### src/rtl/hs32_decode_stage_pkg.sv
// ============================================================================
// Module : hs32_decode_stage_pkg
// Brief  : Shared instruction/packet types and opcode-class decode for the
//          HS32 decode stage.
// Rev    : 1.0  initial release
// ============================================================================
`default_nettype none

package hs32_decode_stage_pkg;

  localparam int HS32_NSTG_MAX = 4;

  // Opcode classes
  localparam int         OPC_RENC_BIT = 4;
  localparam logic [1:0] DIR_SEXT     = 2'b10;
  localparam logic [1:0] DIR_ROR      = 2'b11;

  // R-encoding layout; an I-encoding reuses bits [15:0] as imm16.
  typedef struct packed {
    logic [5:0] opcode;
    logic [3:0] rd;
    logic [3:0] rm;
    logic [3:0] rn;
    logic [4:0] sh;
    logic [1:0] dir;
    logic [6:0] rsvd;
  } hs32_instr;

  typedef struct packed {
    logic [4:0]  opc;
    logic [3:0]  rd;
    logic [3:0]  rm;
    logic [31:0] d2;
    logic [4:0]  shl;
    logic [4:0]  shr;
    logic        sext;
    logic        maskl;
    logic        maskr;
    logic        xud;
    logic        fwd;
  } hs32_s1pkt;

  typedef struct packed {
    logic [4:0]  opc;
    logic [3:0]  rd;
    logic [3:0]  rm;
    logic [31:0] d2;
    logic [4:0]  shl;
    logic [4:0]  shr;
    logic        sext;
    logic        maskl;
    logic        maskr;
    logic        xud;
    logic        fwd;
    logic [1:0]  fwd_sel;
  } hs32_s1pkt_v2;

  function automatic logic hs32_xud(input logic [5:0] op);
    logic r;
    r = 1'b1;
    casez (op)
      6'b0?10??, 6'b00000?, 6'b1?0???,
      6'b1?1010, 6'b1?1100, 6'b010000: r = 1'b0;
      default:                          r = 1'b1;
    endcase
    return r;
  endfunction

endpackage

`default_nettype wire

### src/rtl/hs32_dec_hazard.sv
// ============================================================================
// Module : hs32_dec_hazard
// Brief  : Read-after-write hazard priority; youngest matching writer decides
//          between stall and forward.
// Rev    : 1.0  initial release
// ============================================================================
`default_nettype none

module hs32_dec_hazard #(
  parameter int NSTG = 2
) (
  input  logic [3:0]           rn_i,
  input  logic                 renc_i,
  input  logic [NSTG-1:0][3:0] wb_rd_i,
  input  logic [NSTG-1:0]      wb_vld_i,
  input  logic [NSTG-1:0]      wb_fwd_i,
  output logic                 stall_o,
  output logic                 fwd_o,
  output logic [1:0]           fwd_sel_o
);

  logic [NSTG-1:0] w_match;
  logic            w_found;

  for (genvar k = 0; k < NSTG; k++) begin : g_match
    assign w_match[k] = renc_i & wb_vld_i[k] & (wb_rd_i[k] == rn_i);
  end

  always_comb begin
    stall_o   = 1'b0;
    fwd_o     = 1'b0;
    fwd_sel_o = 2'd0;
    w_found   = 1'b0;
    for (int k = 0; k < NSTG; k++) begin
      if (!w_found && w_match[k]) begin
        w_found = 1'b1;
        if (wb_fwd_i[k]) begin
          fwd_o     = 1'b1;
          fwd_sel_o = 2'(k);
        end else begin
          stall_o = 1'b1;
        end
      end
    end
  end

endmodule

`default_nettype wire

### src/rtl/hs32_decode_stage.sv
// ============================================================================
// Module : hs32_decode_stage
// Brief  : HS32 decode stage with operand hazard stall/forward and a
//          registered valid/ready output. Optional stall counter enabled by
//          macro HS32_DECODE_PERF_EN.
// Rev    : 1.0  initial release
// ============================================================================
`default_nettype none

module hs32_decode_stage
  import hs32_decode_stage_pkg::*;
#(
  parameter int NSTG = 2
) (
  input  logic                 clk_i,
  input  logic                 rstn_i,
  input  logic                 valid_i,
  output logic                 ready_o,
  input  hs32_instr            data_i,
  output logic [3:0]           rp_addr_o,
  input  logic [31:0]          rp_data_i,
  input  logic [NSTG-1:0][3:0] wb_rd_i,
  input  logic [NSTG-1:0]      wb_vld_i,
  input  logic [NSTG-1:0]      wb_fwd_i,
  input  logic                 flush_i,
  output logic                 valid_o,
  input  logic                 ready_i,
  output hs32_s1pkt_v2         data_o
`ifdef HS32_DECODE_PERF_EN
  ,
  output logic [31:0]          perf_stall_o
`endif
);

  logic         w_renc;
  logic         w_ror;
  logic [15:0]  w_imm;
  logic         w_stall;
  logic         w_fwd;
  logic [1:0]   w_fwd_sel;
  logic         w_accept;
  hs32_s1pkt_v2 w_pkt;

  logic         valid_q, valid_d;
  hs32_s1pkt_v2 data_q, data_d;

  assign w_renc    = data_i.opcode[OPC_RENC_BIT];
  assign w_ror     = (data_i.dir == DIR_ROR);
  assign w_imm     = {data_i.rn[1:0], data_i.sh, data_i.dir, data_i.rsvd};
  assign rp_addr_o = data_i.rn;

  hs32_dec_hazard #(
    .NSTG (NSTG)
  ) u_hazard (
    .rn_i      (data_i.rn),
    .renc_i    (w_renc),
    .wb_rd_i   (wb_rd_i),
    .wb_vld_i  (wb_vld_i),
    .wb_fwd_i  (wb_fwd_i),
    .stall_o   (w_stall),
    .fwd_o     (w_fwd),
    .fwd_sel_o (w_fwd_sel)
  );

  always_comb begin
    w_pkt         = '0;
    w_pkt.opc     = {data_i.opcode[5], data_i.opcode[3:0]};
    w_pkt.rd      = data_i.rd;
    w_pkt.rm      = data_i.rm;
    w_pkt.d2      = w_renc ? rp_data_i : {{16{w_imm[15]}}, w_imm};
    w_pkt.shl     = w_renc ? data_i.sh : 5'd0;
    // Right rotate by n is expressed as a right shift by (32 - n).
    w_pkt.shr     = w_renc ? (w_ror ? 5'(~data_i.sh + 5'd1) : data_i.sh) : 5'd0;
    w_pkt.sext    = (data_i.dir == DIR_SEXT);
    w_pkt.maskl   = w_renc ? ~w_ror : 1'b1;
    w_pkt.maskr   = w_renc ? |data_i.dir : 1'b0;
    w_pkt.xud     = hs32_xud(data_i.opcode);
    w_pkt.fwd     = w_fwd;
    w_pkt.fwd_sel = w_fwd ? w_fwd_sel : 2'd0;
  end

  assign ready_o  = ~w_stall & (~valid_q | ready_i) & ~flush_i;
  assign w_accept = valid_i & ready_o;

  always_comb begin
    valid_d = valid_q;
    data_d  = data_q;
    if (flush_i) begin
      valid_d = 1'b0;
    end else if (w_accept) begin
      valid_d = 1'b1;
      data_d  = w_pkt;
    end else if (ready_i) begin
      valid_d = 1'b0;
    end
  end

  always_ff @(posedge clk_i or negedge rstn_i) begin
    if (!rstn_i) begin
      valid_q <= 1'b0;
      data_q  <= '0;
    end else begin
      valid_q <= valid_d;
      data_q  <= data_d;
    end
  end

  assign valid_o = valid_q;
  assign data_o  = data_q;

`ifdef HS32_DECODE_PERF_EN
  logic [31:0] perf_q, perf_d;

  always_comb begin
    perf_d = perf_q;
    if (valid_i && w_stall && !flush_i && (perf_q != 32'hFFFF_FFFF)) begin
      perf_d = perf_q + 32'd1;
    end
  end

  always_ff @(posedge clk_i or negedge rstn_i) begin
    if (!rstn_i) begin
      perf_q <= 32'd0;
    end else begin
      perf_q <= perf_d;
    end
  end

  assign perf_stall_o = perf_q;
`endif

endmodule

`default_nettype wire

### config.mk
export PLATFORM = ihp-sg13g2
export DESIGN_NAME = hs32_decode_stage
export DESIGN_NICKNAME = d
export VERILOG_FILES = /design/src/rtl/hs32_decode_stage_pkg.sv /design/src/rtl/hs32_dec_hazard.sv /design/src/rtl/hs32_decode_stage.sv
export SDC_FILE = /design/constraint.sdc
export NUM_CORES = 1
export LEC_CHECK = 0
export BUFFER_PORTS_ARGS = -buffer_cell sg13g2_buf_2
export CORE_ASPECT_RATIO = 0.7
export CORE_MARGIN = 30
export CORE_UTILIZATION = 50
export DETAILED_ROUTE_END_ITERATION = 10
export PLACE_DENSITY = 0.93
export SYNTH_ARGS = -nofsm -noshare
export SYNTH_HDL_FRONTEND = slang
export SYNTH_HIERARCHICAL = 1
export SYNTH_SLANG_ARGS = --single-unit
### constraint.sdc
create_clock -name clk_i -period 3.4 [get_ports clk_i]
set_input_delay 0.17 -clock clk_i [delete_from_list [all_inputs] [get_ports clk_i]]
set_output_delay 0.17 -clock clk_i [all_outputs]
set_load 0.02 [all_outputs]
==> results of run 1 <==
logic make-up after synthesis:
logic type	count (synthesis)	share of synthesized area
multiplexers	16	0.0536
other	1	0.00134
XOR/XNOR	12	0.0322
flip-flops	62	0.561
AND/OR/NAND/NOR	92	0.136
AO/OA/AOI/OAI	87	0.148
buffers and inverters	30	0.0674
synth_stat cells, types with 5 or more instances:
master / count / share of area
nand2_1: 58 / 0.078
buf_8: 8 / 0.035
and2_1: 18 / 0.030
o21ai_1: 49 / 0.082
buf_1: 10 / 0.013
a21oi_1: 35 / 0.059
xnor2_1: 7 / 0.019
mux2_1: 16 / 0.054
xor2_1: 5 / 0.013
buf_2: 5 / 0.0084
dfrbpq_1: 62 / 0.56
timing repair:
| action | 4_1_cts | 5_1_grt |
|---|---|---|
| endpoints found under the hold margin | 1 | 0 |
| hold buffers | 1 | 0 |
| endpoints found under the setup margin | 0 | 0 |
critical path, stage by stage:
cell and delay (ns):
buf_2 0.08, xor2_1 0.11, nor3_2 0.09, nand4_1 0.22, mux2_1 0.18, nor2_1 0.09, nand3_1 0.24, buf_1 0.20
buf_1 0.16, buf_1 0.16, buf_1 0.17, o21ai_1 0.13
flip-flops by register name (all words and copies together), names as in the netlist:
register	flops
data_o	61
valid_o	1
cell type report:
type / count / area, sq um / share of cell area
clock buffer: 17 / 392 / 0.0553
multi-input combinational: 207 / 2000 / 0.282
inverter: 5 / 29.0 / 0.00409
tie: 1 / 7.26 / 0.00102
clock inverter: 2 / 10.9 / 0.00153
timing repair buffer: 184 / 1610 / 0.227
sequential: 62 / 3040 / 0.428
worst max-delay path by stage:
stage | cells after the start | slack [ns] | to
5_1_grt | 12 | 1.45 | data_o[43]
4_1_cts | 12 | 1.62 | data_o[41]
3_5_place_dp | 12 | 1.28 | data_o[41]
6_report | 12 | 1.59 | data_o[41]
2_1_floorplan | 10 | 2.05 | data_o[44]
3_3_place_gp | 12 | 1.43 | data_o[43]
metal layers:
layer | wire length [um] | vias up | track usage | share of wire
Metal5 | 0 | - | 0 | 0
Metal4 | 155 | 0 | 0.000163 | 0.011
Metal2 | 6540 | 1226 | 0.148 | 0.45
Metal1 | - | 1409 | - | -
Metal3 | 7830 | 36 | 0.135 | 0.54
through the flow:
step | total power, mW | area, sq um | std cells | worst slack, ns | util
after detailed placement | 1.51 | 6670 | 458 | 1.28 | 0.648
after floorplan | 1.34 | 5410 | 300 | 2.05 | -
final | 2.05 | 7090 | 478 | 1.59 | 0.689
after global placement | 1.50 | 6670 | 458 | 1.43 | 0.648
after global routing | 2.12 | 7090 | 478 | 1.45 | 0.689
after CTS | 2.07 | 7090 | 478 | 1.62 | 0.689
report_power, final:
part,total (mW),internal (mW),switching (mW)
Clock,0.555,0.355,0.200
Combinational,0.333,0.139,0.194
Sequential,1.16,1.13,0.0384
==> results by group, run 1 <==
Yosys
  – Synthesized net count: roughly 380
  – Synth Area per Inst: 18.0 sq um
  – Yosys cell types: 26
  – Register area share after synthesis: 0.561
  – Synthesized instance count: 300
  – Yosys warns: 4
  – Seq cells post-synth: 62
  – Mapped Area: between 5000 and 6000 sq um
  – Ys flop type: dfrbpq_1

Hold path
  – WHS Endpoint: data_o[49]
  – Hold crit path type: input pin to flop
  – Hold path startpoint: data_i[18]
  – Hold depth: 2

Cells and area
  – Ant diodes: 0
  – Fillers: approximately 500
  – Final nets: roughly 560
  – Commonest non-fill, non-tap cell in the layout: buf_2
  – Most frequent cells in the layout: buf_2, dfrbpq_1, nand2_1, o21ai_1
  – Share of layout cells above drive strength 1: 0.351
  – Area growth, synth to finish: 31.0%

Clocking
  – Setup bufs post-CTS: 0
  – PostCTS Resize Cnt: 0
  – Clock latency on the worst-skew pair: 0.33 ns
  – CTS tree: done
  – Clk sinks: 62
  – CTS H-tree depth: 4
  – Number of CTS-inserted buffers: 17
  – Clk pin slew, worst setup/hold paths: roughly 0.03 ns
  – Clk buf depth: 2
  – Clock root buffer: buf_4

Detailed routing
  – Via count: between 2000 and 3000
  – Iter 0 DRT Violations: 178
  – WL final: 14500 um
  – Final ANT Viol Nets: 0
  – Drt first pass iters: 4
  – Post-route DRC: 0
  – Routed len/inst: 30.4 um
  – Vias/cell: 5.59

Global routing
  – GRT Total Usage: 0.0706
  – Initial antenna violation count: 0
  – Vias in the first global route: around 2800
  – Largest net degree at the start of global routing: 17
  – Gr ovfl total: 0
  – First-pass GRT wire length: 20700 um

STA
  – RSZ-0062 raised after global routing: no
  – Max-fanout violation count: 1
  – Max Clock Skew: 0.00238 ns
  – Final hold violation count: 0
  – Final setup fails: 0
  – Slew at the pin closest to its max-slew limit: 0.231 ns
  – Setup TNS: 0 ns
  – Worst slew margin: 0.908
  – Max Slew Vio Count: 0
  – Minimum clock period: ~1.8 ns
  – Fmax: between 500 and 600 MHz
  – Hold Slack: 0.0388 ns
  – Period utilization: 0.533

Placement
  – Post-DP HPWL: between 10000 and 15000 um
  – Port Buffers: 148
  – Gp weighted congestion: 0.621

Job
  – Max Cap Viol: 0

Worst setup path
  – CP max FO: 8
  – CP Class: input pin to flop
  – Req. time, crit path: 3.60 ns
  – Critical Path Source: data_i[14]
  – Reg-to-reg endpoint: data_o[42]
  – CP arrival: 2.01 ns
  – R2r setup slk: slightly below 2 ns
  – Origin of the critical flop-to-flop path: valid_o
  – Worst setup SP type: input pin
  – Crit. End Element: flop
  – Worst Reg-to-Reg Cells: 8

Floorplan
  – Die height: 147 um
  – Num rows: 22
  – I/O pins: 149
  – Initial Util: 0.526
  – Die ar.: ~27000 sq um
  – Die X: 184 um
  – Well tap count: 0
  – Core box area: approximately 10000 sq um

Power and ir drop
  – Worst vdd rail ir drop: 0.00430 V
  – Leakage: 252 nW
  – Pwr Density: between 200 and 300 nW/um^2

Status
  – Status: finished, violations left
  – Failing checks: max-fanout violations
No activity file was read; power rests on OpenSTA's default activity.
==> run 2: changes to the inputs <==
--- a/config.mk
+++ b/config.mk
@@ -8,9 +8,9 @@
 export BUFFER_PORTS_ARGS = -buffer_cell sg13g2_buf_2
 export CORE_ASPECT_RATIO = 0.7
 export CORE_MARGIN = 30
-export CORE_UTILIZATION = 50
+export CORE_UTILIZATION = 44
 export DETAILED_ROUTE_END_ITERATION = 10
-export PLACE_DENSITY = 0.93
+export PLACE_DENSITY = 0.87
 export SYNTH_ARGS = -nofsm -noshare
 export SYNTH_HDL_FRONTEND = slang
 export SYNTH_HIERARCHICAL = 1
==> constraint.sdc (replaced) <==
create_clock -name clk_i -period 1.5 [get_ports clk_i]
set_input_delay 0.075 -clock clk_i [delete_from_list [all_inputs] [get_ports clk_i]]
set_output_delay 0.075 -clock clk_i [all_outputs]
set_load 0.02 [all_outputs]
==> run 2 against run 1 <==
  * The run still ends with max-fanout violations unresolved
  * Core utilization shrank 1.1 points
  * Worst hold slack lost 0.024 ns
  * Cell area grew 14%
  * Combinational power grew to 2.6 times the previous value
  * Flip-flop and latch count is the same
  * Critical endpoint is now valid_o
  * Largest power group unchanged
==> results by group, run 2 (synthesis results as in run 1) <==
Status
  – Status: finished, violations left (unchanged)
  – Failing checks: max-fanout violations (unchanged)

Clocking
  – Clk sinks: 62 (unchanged)
  – Number of CTS-inserted buffers: 17 (unchanged)
  – Clock latency on the worst-skew pair: 0.33 ns (about the same)
  – Setup bufs post-CTS: 0 (unchanged)
  – Clk pin slew, worst setup/hold paths: 0.03 ns (about the same)
  – CTS tree: done (unchanged)
  – Clock root buffer: buf_4 (unchanged)
  – CTS H-tree depth: 4 (unchanged)
  – Clk buf depth: 2 (unchanged)

Power and ir drop
  – Pwr Density: 586 nW/um^2 (was 289 nW/um^2)
  – Leakage: 321 nW (was 252 nW)
  – Worst vdd rail ir drop: 0.0113 V (was 0.00430 V)

Placement
  – Port Buffers: 148 (unchanged)
  – Gp weighted congestion: 0.597 (was 0.621)
  – Placed inst area: 6830 sq um (was 6670 sq um)
  – Post-DP HPWL: 12600 um (was 12400 um)
  – Cells after DPL: 464 (was 458)

Detailed routing
  – Vias/cell: 5.42 (was 5.59)
  – DR WL Metal4: 324 um (was 155 um)
  – DR WL Metal3: 7990 um (was 7830 um)
  – DRT Metal2 WL: 7600 um (was 6540 um)
  – Drt first pass iters: 4 (unchanged)
  – Post-route DRC: 0 (unchanged)
  – Iter 0 DRT Violations: 174 (was 178)
  – WL final: 15900 um (was 14500 um)
  – Final ANT Viol Nets: 0 (unchanged)
  – Via count: 2908 (was 2671)
  – Routed len/inst: 29.6 um (was 30.4 um)

STA
  – Period utilization: 0.923
  – Minimum clock period: approximately 1.4 ns
  – Worst slew margin: 0.907 (was 0.908)
  – Max Slew Vio Count: 0 (unchanged)
  – Slew at the pin closest to its max-slew limit: 0.233 ns (was 0.231 ns)
  – Fmax: 722 MHz
  – Max Clock Skew: 0.00254 ns (was 0.00238 ns)
  – Final setup fails: 0 (unchanged)
  – Max-fanout violation count: 1 (unchanged)
  – RSZ-0062 raised after global routing: no (unchanged)
  – Setup TNS: 0 ns (unchanged)
  – Final hold violation count: 0 (unchanged)

Global routing
  – Gr ovfl total: 0 (unchanged)
  – GRT Total Usage: 0.0712 (was 0.0706)
  – Initial antenna violation count: 0 (unchanged)
  – First-pass GRT wire length: 22900 um (was 20700 um)
  – Vias in the first global route: 3102 (was 2819)
  – Largest net degree at the start of global routing: 17 (unchanged)

Floorplan
  – Initial Util: 0.452 (was 0.526)
  – I/O pins: 149 (unchanged)
  – Die height: 153 um (was 147 um)
  – Well tap count: 0 (unchanged)
  – Core box area: 12000 sq um (was 10300 sq um)
  – Num rows: 24 (was 22)
  – Die X: 193 um (was 184 um)
  – Die ar.: 29400 sq um (was 27100 sq um)

Cells and area
  – Final Non-Filler Cells: 537 (was 478)
  – Final nets: 618 (was 559)
  – Multi-input logic area: 2000 sq um (unchanged)
  – Number of flip-flops in the largest register: 61 (unchanged)
  – Area growth, synth to finish: 49.9% (was 31.0%)
  – Register area: 3040 sq um (unchanged)
  – Fillers: 548 (was 497)
  – Commonest non-fill, non-tap cell in the layout: buf_2 (unchanged)
  – Design area: 8110 sq um (was 7090 sq um)
  – Share of layout cells above drive strength 1: 0.337 (was 0.351)
  – Most frequent cells in the layout: buf_2, dfrbpq_1, nand2_1, dlygate4sd3_1, o21ai_1 (was buf_2, dfrbpq_1, nand2_1, o21ai_1)
  – Ant diodes: 0 (unchanged)

Worst setup path
  – Worst setup SP type: input pin (unchanged)
  – CP max FO: 8 (unchanged)
  – Req. time, crit path: 1.71 ns (was 3.60 ns)
  – Origin of the critical flop-to-flop path: valid_o (unchanged)
  – Critical Path Source: data_i[16] (was data_i[14])
  – Crit. End Element: flop (unchanged)
  – CP arrival: 1.59 ns (was 2.01 ns)
  – CP Class: input pin to flop (unchanged)

Job
  – Max Cap Viol: 0 (unchanged)

Hold path
  – Hold crit path type: input pin to flop (unchanged)
  – Hold path startpoint: rp_data_i[3] (was data_i[18])
-- run 2: cell types whose count changed in the layout (fill, tap and decap cells not counted) --
cell           before  now
buf_1              35   28
buf_2             148  153
buf_4               1    4
buf_8              16   21
dlygate4sd3_1       1   54
-- run 2: layer usage --
| metal | share of wire | vias up | GRT usage |
|---|---|---|---|
| Metal5 | 0 | - | 0 |
| Metal4 | 0.020 | 0 | 0.00149 |
| Metal3 | 0.50 | 45 | 0.129 |
| Metal2 | 0.48 | 1333 | 0.156 |
| Metal1 | - | 1530 | - |
-- run 2: where the power goes --
group,switching (mW),internal [mW]
Combinational,0.463,0.412
Clock,0.442,0.805
Sequential,0.0847,2.55
Total,0.990,3.77
-- run 2: what timing repair did --
| item | CTS | global route |
|---|---|---|
| hold buffers | 53 | 1 |
| resized for setup | 0 | 0 |
| hold endpoints to repair | 49 | 1 |
-- run 2: worst max-delay path: stages --
cell and delay (ns):
buf_2 0.08, xor2_1 0.12, nor3_2 0.10, nand4_1 0.16, mux2_1 0.16, nor2_1 0.08, nand3_1 0.17, buf_4 0.15
buf_8 0.09, o21ai_1 0.03, dlygate4sd3_1 0.38
-- run 2: layout make-up --
type                            count  area share
Clock buffer                       17      0.0483
Clock inverter                      2     0.00134
Inverter                            5     0.00358
Multi-Input combinational cell    207       0.247
Timing Repair Buffer              243       0.325
Sequential cell                    62       0.374
Tie cell                            1    0.000894
-- run 2: path summary, 6_finish.rpt --
| path | slack (ns) | cells after the start | to |
|---|---|---|---|
| hold / removal | 0.01 | 4 | data_o[20] |
| setup reg to reg | 0.32 | 6 | valid_o |
| min in group asynchronous | 0.32 | 2 | data_o[55] |
| hold reg to reg | 0.28 | 2 | data_o[9] |
| max in group asynchronous | 0.67 | 4 | data_o[29] |
| setup / recovery | 0.12 | 11 | valid_o |
-- run 2: stage by stage --
step	utilization	hold WS (ns)	total power [mW]	setup slack (ns)
final	0.678	0.0145	4.76	0.116
after CTS	0.676	0.00193	4.78	0.136
after detailed placement	0.570	0.241	3.44	0.0176
after global routing	0.678	0.00436	4.93	0.0300
after global placement	0.570	0.228	3.42	0.0597
after floorplan	-	0.157	3.03	0.246
==> run 3: changes to the inputs <==
--- a/config.mk
+++ b/config.mk
@@ -11,6 +11,7 @@
 export CORE_UTILIZATION = 44
 export DETAILED_ROUTE_END_ITERATION = 10
 export PLACE_DENSITY = 0.87
+export SETUP_SLACK_MARGIN = 0.15
 export SYNTH_ARGS = -nofsm -noshare
 export SYNTH_HDL_FRONTEND = slang
 export SYNTH_HIERARCHICAL = 1
==> run 3 against run 2 <==
  * The run still ends with max-fanout violations unresolved
  * Via count decreased by 0.72%
  * Combinational power about the same
  * Total power about the same
  * Sequential power about the same
  * Worst setup slack improved by 0.19 ns
  * Clock power about the same
  * Sequential share of layout area unchanged
  * Non-clock buffer count unchanged
  * Die area unchanged
==> results by group, run 3 (synthesis results as in run 1) <==
Power and ir drop
  – Pwr Density: 586 nW/um^2 (about the same)
  – Worst vdd rail ir drop: 0.0113 V (about the same)
  – Leakage: 322 nW (was 321 nW)

Placement
  – Pre-CTS WS: 0.0176 ns (unchanged)
  – Post-DP HPWL: 12600 um (unchanged)
  – Port Buffers: 148 (unchanged)
  – Gp weighted congestion: 0.597 (unchanged)

STA
  – Slew at the pin closest to its max-slew limit: 0.227 ns (was 0.233 ns)
  – Fmax: 835 MHz (was 722 MHz)
  – Final setup fails: 0 (unchanged)
  – Max-fanout violation count: 1 (unchanged)
  – Worst slew margin: 0.910 (was 0.907)
  – Max Clock Skew: 0.00233 ns (was 0.00254 ns)
  – Setup TNS: 0 ns (unchanged)
  – Max Slew Vio Count: 0 (unchanged)
  – Period utilization: 0.798 (was 0.923)
  – Hold Slack: 0.0170 ns (was 0.0145 ns)
  – Minimum clock period: 1.20 ns (was 1.38 ns)
  – RSZ-0062 raised after global routing: no (unchanged)
  – Setup ws final: 0.303 ns (was 0.116 ns)
  – Final hold violation count: 0 (unchanged)

Hold path
  – Hold crit path type: input pin to flop (unchanged)
  – Hold depth: 4 (unchanged)
  – Hold path startpoint: rp_data_i[12] (was rp_data_i[3])
  – WHS Endpoint: data_o[29] (was data_o[20])

Cells and area
  – Ant diodes: 0 (unchanged)
  – Number of flip-flops in the largest register: 61 (unchanged)
  – Area growth, synth to finish: 49.9% (unchanged)
  – Share of layout cells above drive strength 1: 0.337 (unchanged)
  – Commonest non-fill, non-tap cell in the layout: buf_2 (unchanged)
  – Most frequent cells in the layout: buf_2, dfrbpq_1, nand2_1, dlygate4sd3_1, o21ai_1 (unchanged)
  – Final nets: 618 (unchanged)
  – Final Util: 0.678 (unchanged)

Worst setup path
  – Critical path's slowest cell: dlygate4sd3_1 (unchanged)
  – Origin of the critical flop-to-flop path: valid_o (unchanged)
  – Critical path buffers and inverters: 6 (was 4)
  – CP peak stage delay: 0.42 ns (was 0.38 ns)
  – Most used cell, CP: buf_1
  – Critical Path Source: data_i[30] (was data_i[16])
  – R2r setup slk: 0.53 ns (was 0.32 ns)
  – CP max FO: 8 (unchanged)
  – CP Class: input pin to flop (unchanged)
  – Worst setup SP type: input pin (unchanged)
  – Crit-path cells: buf_2 -> buf_1 -> buf_1 -> inv_2 -> buf_1 -> a21oi_1 -> dlygate4sd3_1 -> o21ai_1 (was buf_2 -> xor2_1 -> nor3_2 -> nand4_1 -> mux2_1 -> nor2_1 -> nand3_1 -> buf_4 -> buf_8 -> o21ai_1 -> dlygate4sd3_1)
  – CP arrival: 1.40 ns (was 1.59 ns)
  – Reg-to-reg endpoint: data_o[28] (was valid_o)
  – Worst Reg-to-Reg Cells: 6 (unchanged)
  – Crit. End Element: flop (unchanged)
  – Req. time, crit path: 1.70 ns (was 1.71 ns)
  – Crit-path leading delay family: buffers and inverters (unchanged)

Detailed routing
  – WL final: 16100 um (was 15900 um)
  – Routed len/inst: 30.0 um (was 29.6 um)
  – DR WL Metal4: 197 um (was 324 um)
  – Final ANT Viol Nets: 0 (unchanged)
  – Iter 0 DRT Violations: 174 (unchanged)
  – Max layer used: Metal4 (unchanged)
  – Vias/cell: 5.38 (was 5.42)
  – Drt first pass iters: 4 (unchanged)
  – DR WL Metal3: 7960 um (was 7990 um)
  – DRT Metal2 WL: 7930 um (was 7600 um)
  – Post-route DRC: 0 (unchanged)
  – Via count: 2887 (was 2908)

Status
  – Status: finished, violations left (unchanged)
  – Failing checks: max-fanout violations (unchanged)

Floorplan
  – Die height: 153 um (unchanged)
  – Initial Util: 0.452 (unchanged)
  – Die ar.: 29400 sq um (unchanged)
  – I/O pins: 149 (unchanged)
  – Num rows: 24 (unchanged)
  – Die X: 193 um (unchanged)
  – Core box area: 12000 sq um (unchanged)
  – Well tap count: 0 (unchanged)

Clocking
  – PostCTS Resize Cnt: 0 (unchanged)
  – Clk sinks: 62 (unchanged)
  – Number of CTS-inserted buffers: 17 (unchanged)
  – CTS tree: done (unchanged)
  – Setup bufs post-CTS: 0 (unchanged)
  – Clk buf depth: 2 (unchanged)
  – Clk pin slew, worst setup/hold paths: 0.03 ns (about the same)
  – Clock latency on the worst-skew pair: 0.33 ns (about the same)
  – CTS H-tree depth: 4 (unchanged)
  – Clock root buffer: buf_4 (unchanged)

Global routing
  – Vias in the first global route: 3125 (was 3102)
  – Initial antenna violation count: 0 (unchanged)
  – Largest net degree at the start of global routing: 17 (unchanged)
  – First-pass GRT wire length: 23000 um (was 22900 um)
  – Gr ovfl total: 0 (unchanged)
  – GRT Total Usage: 0.0716 (was 0.0712)

Job
  – Max Cap Viol: 0 (unchanged)
## run 3: cell counts in the layout (fill, tap and decap cells not counted)
Identical to the previous run, type by type.
## run 3: report_power, final
part | switching (mW) | internal [mW]
registers | 0.0857 | 2.55
logic | 0.463 | 0.411
clock network | 0.442 | 0.805
total | 0.991 | 3.77
## run 3: how the worst max path moves through the flow
| stage | slack [ns] | to | cells past startpoint |
|---|---|---|---|
| floorplan | 0.25 | data_o[44] | 10 |
| global placement | 0.06 | data_o[17] | 11 |
| detailed placement | 0.02 | data_o[17] | 11 |
| CTS | 0.36 | data_o[51] | 10 |
| global route | 0.21 | data_o[19] | 8 |
| finish | 0.30 | data_o[19] | 8 |
## run 3: what timing repair did
item	4_1_cts	5_1_grt
hold endpoints to repair	49	1
endpoints found under the setup margin	0	0
hold buffers	53	1
## run 3: tightest hold or removal path, stage by stage
cell and delay [ns]:
buf_2 0.06, and2_1 0.07, a21oi_1 0.05, o21ai_1 0.05
## run 3: final cells by class
class,count,area (sq um)
fillers,542,3860
repair buffers,243,2630
flip-flops and latches,62,3040
tie cells,1,7.26
clock buffers,17,392
multi-input cells,207,2000
clock inverters,2,10.9
inverters,5,29.0
## run 3: stage by stage
stage / total power [mW] / cells / instance area, sq um
3_3_place_gp: 3.42 / 464 / 6830
3_5_place_dp: 3.44 / 464 / 6830
4_1_cts: 4.78 / 536 / 8100
5_1_grt: 4.93 / 537 / 8110
2_1_floorplan: 3.03 / 300 / 5410
6_report: 4.76 / 537 / 8110
## run 3: layer usage
metal	track usage	vias up
Metal2	0.159	1321
Metal4	0.00179	0
Metal1	-	1528
Metal3	0.129	38
Metal5	0	-
